**src/rtl/polyshift_r_seq.sv**
```systemverilog
// Iterative right shifter (LOGIC/ARITH/carry/rotate), one bit position per clock, valid/ready on both sides.
// Optional feature: define POLYSHIFT_R_STICKY_EN to add sticky_o (OR of shifted-out bits except the last).
module polyshift_r_seq #(
    parameter  int WORD_WIDTH = 8,
    localparam int SIZE_W     = $clog2(WORD_WIDTH)
) (
    input  logic                  clk_i,
    input  logic                  rst_i,
    input  logic                  valid_i,
    output logic                  ready_o,
    input  logic [WORD_WIDTH-1:0] d_i,
    input  logic [WORD_WIDTH-2:0] c_i,
    input  logic [SIZE_W-1:0]     shift_size_i,
    input  logic [1:0]            shift_type_i,
    output logic                  valid_o,
    input  logic                  ready_i,
    output logic [WORD_WIDTH-1:0] d_o,
    output logic                  last_o
`ifdef POLYSHIFT_R_STICKY_EN
    ,
    output logic                  sticky_o
`endif
);

    typedef enum logic [1:0] {
        SH_LOGIC  = 2'd0,
        SH_ARITH  = 2'd1,
        SH_CARRY  = 2'd2,
        SH_ROTATE = 2'd3
    } shift_type_e;

    typedef enum logic [1:0] {
        IDLE = 2'd0,
        BUSY = 2'd1,
        DONE = 2'd2
    } state_e;

    state_e                state_q, state_d;
    logic [WORD_WIDTH-1:0] work_q;
    logic [WORD_WIDTH-2:0] carry_q;
    logic [SIZE_W-1:0]     cnt_q;
    shift_type_e           type_q;
    logic                  last_q;
    logic                  fill_bit;
    logic                  accept;

    assign accept = valid_i & ready_o;
    assign d_o    = work_q;
    assign last_o = last_q;

    // NOTE: state and datapath registers use non-blocking assignments so every flop samples pre-edge values.
    always_ff @(posedge clk_i or posedge rst_i) begin
        if (rst_i) begin
            state_q <= IDLE;
        end else begin
            state_q <= state_d;
        end
    end

    // NOTE: every output of this block gets a default first, so no path can infer a latch.
    always_comb begin
        state_d = state_q;
        ready_o = 1'b0;
        valid_o = 1'b0;
        unique case (state_q)
            IDLE: begin
                ready_o = 1'b1;
                if (valid_i) begin
                    state_d = (shift_size_i == '0) ? DONE : BUSY;
                end
            end
            BUSY: begin
                if (cnt_q == SIZE_W'(1)) begin
                    state_d = DONE;
                end
            end
            DONE: begin
                valid_o = 1'b1;
                if (ready_i) begin
                    state_d = IDLE;
                end
            end
            default: state_d = IDLE;
        endcase
    end

    // Bit entering at the MSB on each step; unknown encodings fall back to a logical shift.
    always_comb begin
        fill_bit = 1'b0;
        case (type_q)
            SH_ARITH:  fill_bit = work_q[WORD_WIDTH-1];
            SH_CARRY:  fill_bit = carry_q[0];
            SH_ROTATE: fill_bit = work_q[0];
            default:   fill_bit = 1'b0;
        endcase
    end

    always_ff @(posedge clk_i or posedge rst_i) begin
        if (rst_i) begin
            work_q  <= '0;
            carry_q <= '0;
            cnt_q   <= '0;
            type_q  <= SH_LOGIC;
            last_q  <= 1'b0;
        end else if (state_q == IDLE) begin
            if (accept) begin
                work_q  <= d_i;
                carry_q <= c_i;
                cnt_q   <= shift_size_i;
                type_q  <= shift_type_e'(shift_type_i);
                last_q  <= 1'b0;
            end
        end else if (state_q == BUSY) begin
            work_q  <= {fill_bit, work_q[WORD_WIDTH-1:1]};
            carry_q <= carry_q >> 1;
            cnt_q   <= cnt_q - SIZE_W'(1);
            last_q  <= work_q[0];
        end
    end

`ifdef POLYSHIFT_R_STICKY_EN
    logic sticky_q;
    assign sticky_o = sticky_q;

    // The previous last bit folds into sticky as soon as a newer bit replaces it.
    always_ff @(posedge clk_i or posedge rst_i) begin
        if (rst_i) begin
            sticky_q <= 1'b0;
        end else if (state_q == IDLE) begin
            if (accept) begin
                sticky_q <= 1'b0;
            end
        end else if (state_q == BUSY) begin
            sticky_q <= sticky_q | last_q;
        end
    end
`endif

endmodule

```
**config.mk**
```make
export PLATFORM = ihp-sg13g2
export DESIGN_NAME = polyshift_r_seq
export DESIGN_NICKNAME = d
export VERILOG_FILES = /design/src/rtl/polyshift_r_seq.sv
export SDC_FILE = /design/constraint.sdc
export NUM_CORES = 1
export LEC_CHECK = 0
export ABC_AREA = 1
export BUFFER_PORTS_ARGS = -buffer_cell sg13g2_buf_2
export CAP_MARGIN = 20
export CORE_MARGIN = 25
export CORE_UTILIZATION = 54
export CTS_BUF_LIST = sg13g2_buf_4 sg13g2_buf_8
export DETAILED_ROUTE_END_ITERATION = 16
export HOLD_SLACK_MARGIN = 0.12
export PLACE_DENSITY = 0.91
export SYNTH_ARGS = -nofsm -noshare
export SYNTH_HDL_FRONTEND = slang
export SYNTH_SLANG_ARGS = --single-unit
```
**constraint.sdc**
```tcl
create_clock -name clk_i -period 0.9 [get_ports clk_i]
set_input_delay 0.225 -clock clk_i [delete_from_list [all_inputs] [get_ports clk_i]]
set_output_delay 0.225 -clock clk_i [all_outputs]
set_load 0.02 [all_outputs]
```
Word level (Yosys, flattened, before mapping)
Cells that the tools add are included.
Widths: inputs -> output; s select.
- latch bits: 0
- memories kept: 0
- word-level logic and storage cells: 47
- RAM bits: 0
- bits in registers: 23
- input port bits: 24
- bits in read-only memories: 0
- divide/modulo/power cells: 0
- $lt $le $gt $ge: 0
- $add $sub $neg: 1
- multiply operators: 0
- equality and inequality tests: 11
- muxes and demuxes: 20
- shift operators: 0
- bitwise operators: 1
- reductions and logical operators: 7
- operators with widths (kind ; count):
    $mux 8 ; 3
    $mux 7 ; 3
    $ne 2x2->1 const B ; 5
    $mux 3 ; 3
    $mux 2 ; 4
    $eq 2x2->1 const B ; 3
    $pmux 2 s3 ; 1
    $reduce_and 3->1 ; 2
    $mux 1 ; 5
    $eq 2x1->1 const B ; 2
    $reduce_and 2->1 ; 2
    $eq 3x1->1 const B ; 1
    $logic_not 3->1 ; 1
    $pmux 1 s3 ; 1
    $sub 3x1->3 const B ; 1
    $logic_not 2->1 ; 1
    $reduce_bool 2->1 ; 1
    $and 1x1->1 ; 1

Depth between registers and ports, before layout
Gate-level depths: netlist of the first run.
- word-level depth: 5
- mapped depth: 7
- mapped depth without buffers: 6

Worst setup path after synthesis of the first run
Ideal clock, no wire load.
- path kind: input port to flip-flop
- start: input valid_i
- end: register work_q[7] (netlist: d_o[7])
- cell stages on the path: 6
- setup time: 0.117 ns
- path slack: 0.062 ns
- data arrival time: 0.721 ns
- data required time: 0.783 ns
- path through: o21ai_1 > inv_2 > buf_4 > nand2_1 > nand2_1 > nand2_1
- longest elaborated chain between the ends: 3
- RTL lines (element ; RTL line ; text):
    start, declared ; 9 ; input logic valid_i,
    $and 1x1->1 ; 47 ; assign accept = valid_i & ready_o;
    $ne 2x2->1 (no line) ; - ;
    $reduce_and 3->1 (no line) ; - ;
    end signal, assigned ; 107 ; work_q <= d_i;
    end signal, assigned ; 114 ; work_q <= {fill_bit, work_q[WORD_WIDTH-1:1]};
    end, declared ; 39 ; logic [WORD_WIDTH-1:0] work_q;
No other way between the ends.
A chain may end at the register's enable or synchronous reset.

Worst setup path after layout of the first run
- start: register state_q[0]
- end: output ready_o
- longest elaborated chain between the ends: 2
- RTL lines (element ; RTL line ; text):
    start, declared ; 38 ; state_e state_q, state_d;
    start signal, assigned ; 56 ; state_q <= state_d;
    $logic_not 2->1 ; 65 ; unique case (state_q)
    $mux 1 ; 65 ;
    end, declared ; 10 ; output logic ready_o,
No other way between the ends.

==> results of run 1 <==
[synthesized netlist by cell type]
| cell type | instances |
|---|---|
| nor2b_1 | 2 |
| nand3_1 | 3 |
| dfrbpq_1 | 23 |
| nand2_1 | 28 |
| inv_1 | 12 |
| nand2b_1 | 15 |
| inv_2 | 1 |
| o21ai_1 | 17 |
| mux2_1 | 2 |
| a21oi_1 | 17 |
| nor2_1 | 24 |
| nor2_2 | 1 |
| buf_1 | 3 |
| buf_4 | 3 |
[where the power goes]
group | total, mW | switching (mW) | internal (mW)
logic | 1.77 | 0.989 | 0.780
clock network | 0.433 | 0.225 | 0.208
registers | 2.30 | 0.236 | 2.06
[cells by family (layout without fill, tap and decap cells)]
family | after synthesis | in the layout | synth area share
simple gates | 73 | 73 | 0.261
compound gates | 34 | 34 | 0.142
flops | 23 | 23 | 0.517
buf+inv | 19 | 71 | 0.0633
mux | 2 | 2 | 0.0167
[layer usage]
metal,vias to the layer above,global-route usage,share of wire
Metal1,606,-,-
Metal3,38,0.0762,0.39
Metal5,-,0,0
Metal4,0,0.00188,0.050
Metal2,529,0.154,0.56
[final timing paths]
check	to	cells after the start	startpoint	slack, ns
setup / recovery	ready_o	3	state_q[0]$_DFFE_PP0P_	0.03
min in group asynchronous	d_o[4]$_DFFE_PP0P_	3	rst_i	0.47
setup reg to reg	carry_q[3]$_DFFE_PP0P_	6	state_q[0]$_DFFE_PP0P_	0.06
max in group asynchronous	cnt_q[2]$_DFFE_PP0P_	3	rst_i	0.38
hold reg to reg	last_o$_DFFE_PP0P_	2	last_o$_DFFE_PP0P_	0.31
hold / removal	carry_q[6]$_DFFE_PP0P_	3	c_i[6]	0.21
[critical path: cells and delay by family, from the launching register on]
| family | cells | cell delay [ns] |
|---|---|---|
| and+or+nand+nor | 1 | 0.08 |
| DFF | 1 | 0.21 |
| buffers and inverters | 2 | 0.16 |
[final cells by class]
type,count,area (um2)
Fill cell,170,1100
Multi-Input combinational cell,109,925
Inverter,13,72.6
Sequential cell,23,1130
Clock buffer,5,72.6
Timing Repair Buffer,52,499
Clock inverter,1,5.44
[state kept, by name, summed over array words and instances, names as in the netlist]
signal and flops:
state_q 2, cnt_q 3, type_q 2, last_o 1
d_o 8, carry_q 7
[repair_timing]
action	in CTS	in global routing
resized for setup	3	6
pin swaps	0	1
setup buffers	0	1
setup endpoints to repair	2	7
gates cloned	0	0
[cell usage in the layout (no fill, tap or decap)]
cell,count
nand2b_1,15
buf_2,37
nor2_1,23
nand2_1,26
a21oi_1,17
dfrbpq_2,2
dfrbpq_1,21
mux2_1,2
nor2_2,2
inv_1,13
inv_2,1
buf_1,10
nand2_2,2
o21ai_1,17
buf_8,2
buf_4,8
nand3_1,3
nor2b_1,2
==> reports/results.ini, run 1 <==
[outcome]
status=finished, final reports clean

[global_route]
grt_overflow=0
grt_max_degree=9
gr-usage-all-layers=0.0555
grt_pass1_vias=1197
grt_pass1_wl_um=7550
antenna_found_initial=0

[logic_synthesis]
synth-seq-cells=23
netlist_area_um2=2180
netlist-cell-type-count=14
synth_top_area_cell=dfrbpq_1
syn_nets=175
avgSynthCellArea_um2=14.4
yosys-top-cells-area=dfrbpq_1, nand2_1, nor2_1, a21oi_1, o21ai_1
yosys.area.top_type_share=0.517
ys_seq_area_frac=0.517
ys.warnings.count=1
netlist_instances=151

[placement]
placed_cell_area_um2=2580
portBuffers=34
gp_congestion=0.511
dp_slack_ns=-0.00577
dp_hpwl_um=3860
placedCellCount=196

[cts]
clk_pin_slew_ns=0.04
clk_path_buf_depth=2
cts_hold_buf=0
cts_root_buf=buf_4
cts_made_buffers=5
clkLatencyLatePin_ns=0.19
cts.sinks=23
cts_tree=done
htreeDepth=2

[sta]
fin_skew_ns=0.00459
rsz0062_at_grt=yes
post-route-period-util=0.966
setup_ws_ns=0.0303
hold_violations=0
tightest_slew_ns=0.189
final_max_slew_viol_count=0
setup_viol=0
drv_fanout=0
fmax_mhz=1150
min_period_ns=0.870
slew_headroom=0.925
tns_ns=0
hold_ws_ns=0.207

[floorplanning]
ios=35
die_width_um=114
die_y_um=114
core_um2=3800
die-area_um2=12900
start_util=0.573
rows=16
taps=0

[worst_setup_path]
crit_fanout=7
crit_chain=nor2_2, buf_8, buf_8
cpPeakStageDelay_ns=0.21
arrival_ns=0.64
end_kind=primary output
required_ns=0.67
cpMaxStageDelayCell=dfrbpq_2
cpMostUsedCell=buf_8
cp-start-kind=register
setup.worst_path.class=register to primary output

[cells_and_area]
final_area_um2=2710
drive_gt1_frac=0.266
final_util=0.711
antenna_cells=0
num-nets-final=228
area_growth_pct=24.1
instances_no_fill=203

[routing]
vias_per_cell=5.78
num_vias=1173
drt-total-wl_um=4710
wl_metal3_um=1830
dr.first_iter.drc_count=55
wl_per_cell_um=23.2
drtAntennaViolNets=0
wl_metal4_um=234
route.detailed.drc=0
drt_first_pass_iters=4
drt-metal2-wl_um=2650

[power]
leakagePower_nw=88.2
power_density_nw_per_um2=1660
fin_total_pwr_mw=4.50
ir_drop_mv=23.7

[flow_run]
max-cap-violations=0

[min_path]
hp-class=input port to register

Power figures use the tool's default switching activity.
==> run 2: changes to the inputs <==
==> constraint.sdc (replaced) <==
create_clock -name clk_i -period 0.9 [get_ports clk_i]
set_input_delay 0.135 -clock clk_i [delete_from_list [all_inputs] [get_ports clk_i]]
set_output_delay 0.135 -clock clk_i [all_outputs]
set_load 0.02 [all_outputs]
==> run 2 against run 1 <==
  * Total power decreased by 0.25%
  * Critical path depth unchanged
  * Sequential cell count unchanged
  * Cell count unchanged
  * Worst setup slack got worse by 0.012 ns
  * Fmax decreased by 1.3%
  * Register-to-register slack got worse by 0.03 ns
  * Clock skew increased by 0.0010 ns
  * Hold slack got worse by 0.067 ns
  * Count of clock-buffer cells in the layout unchanged
==> reports/results.ini, run 2 (synthesized netlist as in run 1, its figures left out) <==
[worst_setup_path]
setup.worst_path.class=register to primary output
timing.rr.end=d_o[7]$_DFFE_PP0P_
crit_chain=nor2_2, buf_4, buf_2
r2r-start=state_q[1]$_DFFE_PP0P_
cpPeakStageDelay_ns=0.20  ; about the same
end_kind=primary output
r2r_setup_slack_ns=0.03  ; -0.03 ns
cp-start-kind=register
crit_fanout=8  ; +1
rr_worst_depth=7  ; +1
crit_buf_inv=2  ; unchanged
required_ns=0.76  ; +0.09 ns
crit_family=buffers and inverters
cpMaxStageDelayCell=dfrbpq_1
arrival_ns=0.75  ; +0.11 ns

[cells_and_area]
largest_register_ffs=8  ; unchanged
final_cell_mix=buf_2, nand2_1, nor2_1
num-nets-final=228  ; unchanged
area_growth_pct=23.8
final_common_cell=buf_2
final_area_um2=2700  ; -0.27%
fill_cells=170  ; unchanged
antenna_cells=0  ; unchanged
drive_gt1_frac=0.281  ; +0.0148

[global_route]
metal2_usage=0.149  ; -0.00451
grt_pass1_wl_um=7310  ; -3.2%
grt_max_degree=9  ; unchanged
antenna_found_initial=0  ; unchanged
metal3_usage=0.0705  ; -0.00571
grt_pass1_vias=1132  ; -5.4%
gr-usage-all-layers=0.0525  ; -0.00301
gr-usage-metal4=0  ; -0.00188
grt_overflow=0  ; unchanged
grt-busiest-layer=Metal2

[cts]
clk_pin_slew_ns=0.05  ; about the same
clk_path_buf_depth=2  ; unchanged
htreeDepth=2  ; unchanged
cts.sinks=23  ; unchanged
cts_root_buf=buf_4
clkLatencyLatePin_ns=0.19  ; about the same
cts_tree=done
cts_made_buffers=5  ; unchanged

[floorplanning]
ios=35  ; unchanged
start_util=0.573  ; unchanged
die_y_um=114  ; unchanged
taps=0  ; unchanged
rows=16  ; unchanged
die-area_um2=12900  ; unchanged
die_width_um=114  ; unchanged
core_um2=3800  ; unchanged

[placement]
placed_cell_area_um2=2530  ; -1.8%
gp_congestion=0.510  ; about the same
dp_hpwl_um=3720  ; -3.7%
dp_slack_ns=0.0301  ; +0.0359 ns
portBuffers=34  ; unchanged

[min_path]
hold_depth=2  ; -1
min_from=shift_type_i[1]
hp-class=input port to register
min_to=type_q[1]$_DFFE_PP0P_

[routing]
wl_per_cell_um=23.3  ; +0.15%
vias_per_cell=5.64  ; -2.5%
drtAntennaViolNets=0  ; unchanged
drt_first_pass_iters=4  ; unchanged
drt-total-wl_um=4720  ; +0.15%
num_vias=1144  ; -2.5%
route.detailed.drc=0  ; unchanged
dr.first_iter.drc_count=122  ; +120%

[power]
fin_total_pwr_mw=4.49  ; -0.25%
power_density_nw_per_um2=1660  ; about the same
leakagePower_nw=88.8  ; +0.70%
ir_drop_mv=20.1  ; -15%

[sta]
min_period_ns=0.881  ; +0.0116 ns
fmax_mhz=1130  ; -1.3%
post-route-period-util=0.979  ; +0.0129
setup_viol=0  ; unchanged
drv_fanout=0  ; unchanged
fin_skew_ns=0.00563  ; +0.00104 ns
setup_ws_ns=0.0187  ; -0.0116 ns
rsz0062_at_grt=yes
hold_violations=0  ; unchanged
final_max_slew_viol_count=0  ; unchanged
slew_headroom=0.921  ; -0.00369
tightest_slew_ns=0.198  ; +0.00925 ns

[flow_run]
max-cap-violations=0  ; unchanged

[outcome]
status=finished, final reports clean

[run 2: metal layers]
layer	vias to the layer above	routed length, um
Metal3	34	1660
Metal1	602	-
Metal2	508	2920
Metal4	0	134
Metal5	-	0
[run 2: worst max-delay path by stage]
stage          depth (start not counted)                    from                  to  slack, ns
2_1_floorplan                          6  state_q[0]$_DFFE_PP0P_  d_o[7]$_DFFE_PP0P_       0.08
3_3_place_gp                           5  state_q[0]$_DFFE_PP0P_  d_o[2]$_DFFE_PP0P_       0.10
3_5_place_dp                           5  state_q[0]$_DFFE_PP0P_  d_o[0]$_DFFE_PP0P_       0.03
4_1_cts                                3  state_q[0]$_DFFE_PP0P_             ready_o      0.003
5_1_grt                                3  state_q[0]$_DFFE_PP0P_             ready_o      -0.04
6_report                               3  state_q[1]$_DFFE_PP0P_             ready_o       0.02
[run 2: worst register-to-register path, stage delays in order (launching register included)]
cell and delay, ns:
dfrbpq_1 0.20, inv_1 0.08, o21ai_1 0.09, inv_2 0.08
buf_4 0.13, nand2_1 0.06, nand2_1 0.05, nand2_1 0.06
[run 2: power breakdown]
| part | internal (mW) | switching (mW) | total, mW |
|---|---|---|---|
| Combinational | 0.754 | 1.01 | 1.76 |
| Sequential | 2.06 | 0.242 | 2.30 |
| Clock | 0.208 | 0.220 | 0.428 |
| Total | 3.02 | 1.47 | 4.49 |
[run 2: cell type report]
class	count	area [um2]	share of cell area
multi-input combinational	109	922	0.342
inverter	13	74.4	0.0276
sequential	23	1130	0.418
timing repair buffer	52	495	0.184
clock inverter	1	5.44	0.00202
clock buffer	5	72.6	0.0269
[run 2: what timing repair did]
| item | CTS | global route |
|---|---|---|
| setup buffers | 2 | 0 |
| resized for setup | 3 | 13 |
| gates cloned | 0 | 0 |
| pin swaps | 1 | 2 |
| hold buffers | 0 | 1 |
| setup endpoints to repair | 1 | 20 |
| hold endpoints to repair | 0 | 1 |
[run 2: metrics by stage]
stage | TNS, ns | std cells | hold WS [ns] | util
global placement | 0 | 194 | 0.284 | 0.667
global route | -0.164 | 203 | 0.127 | 0.709
floorplan | 0 | 151 | 0.245 | -
detailed placement | 0 | 194 | 0.298 | 0.667
CTS | 0 | 202 | 0.124 | 0.694
finish | 0 | 203 | 0.140 | 0.709
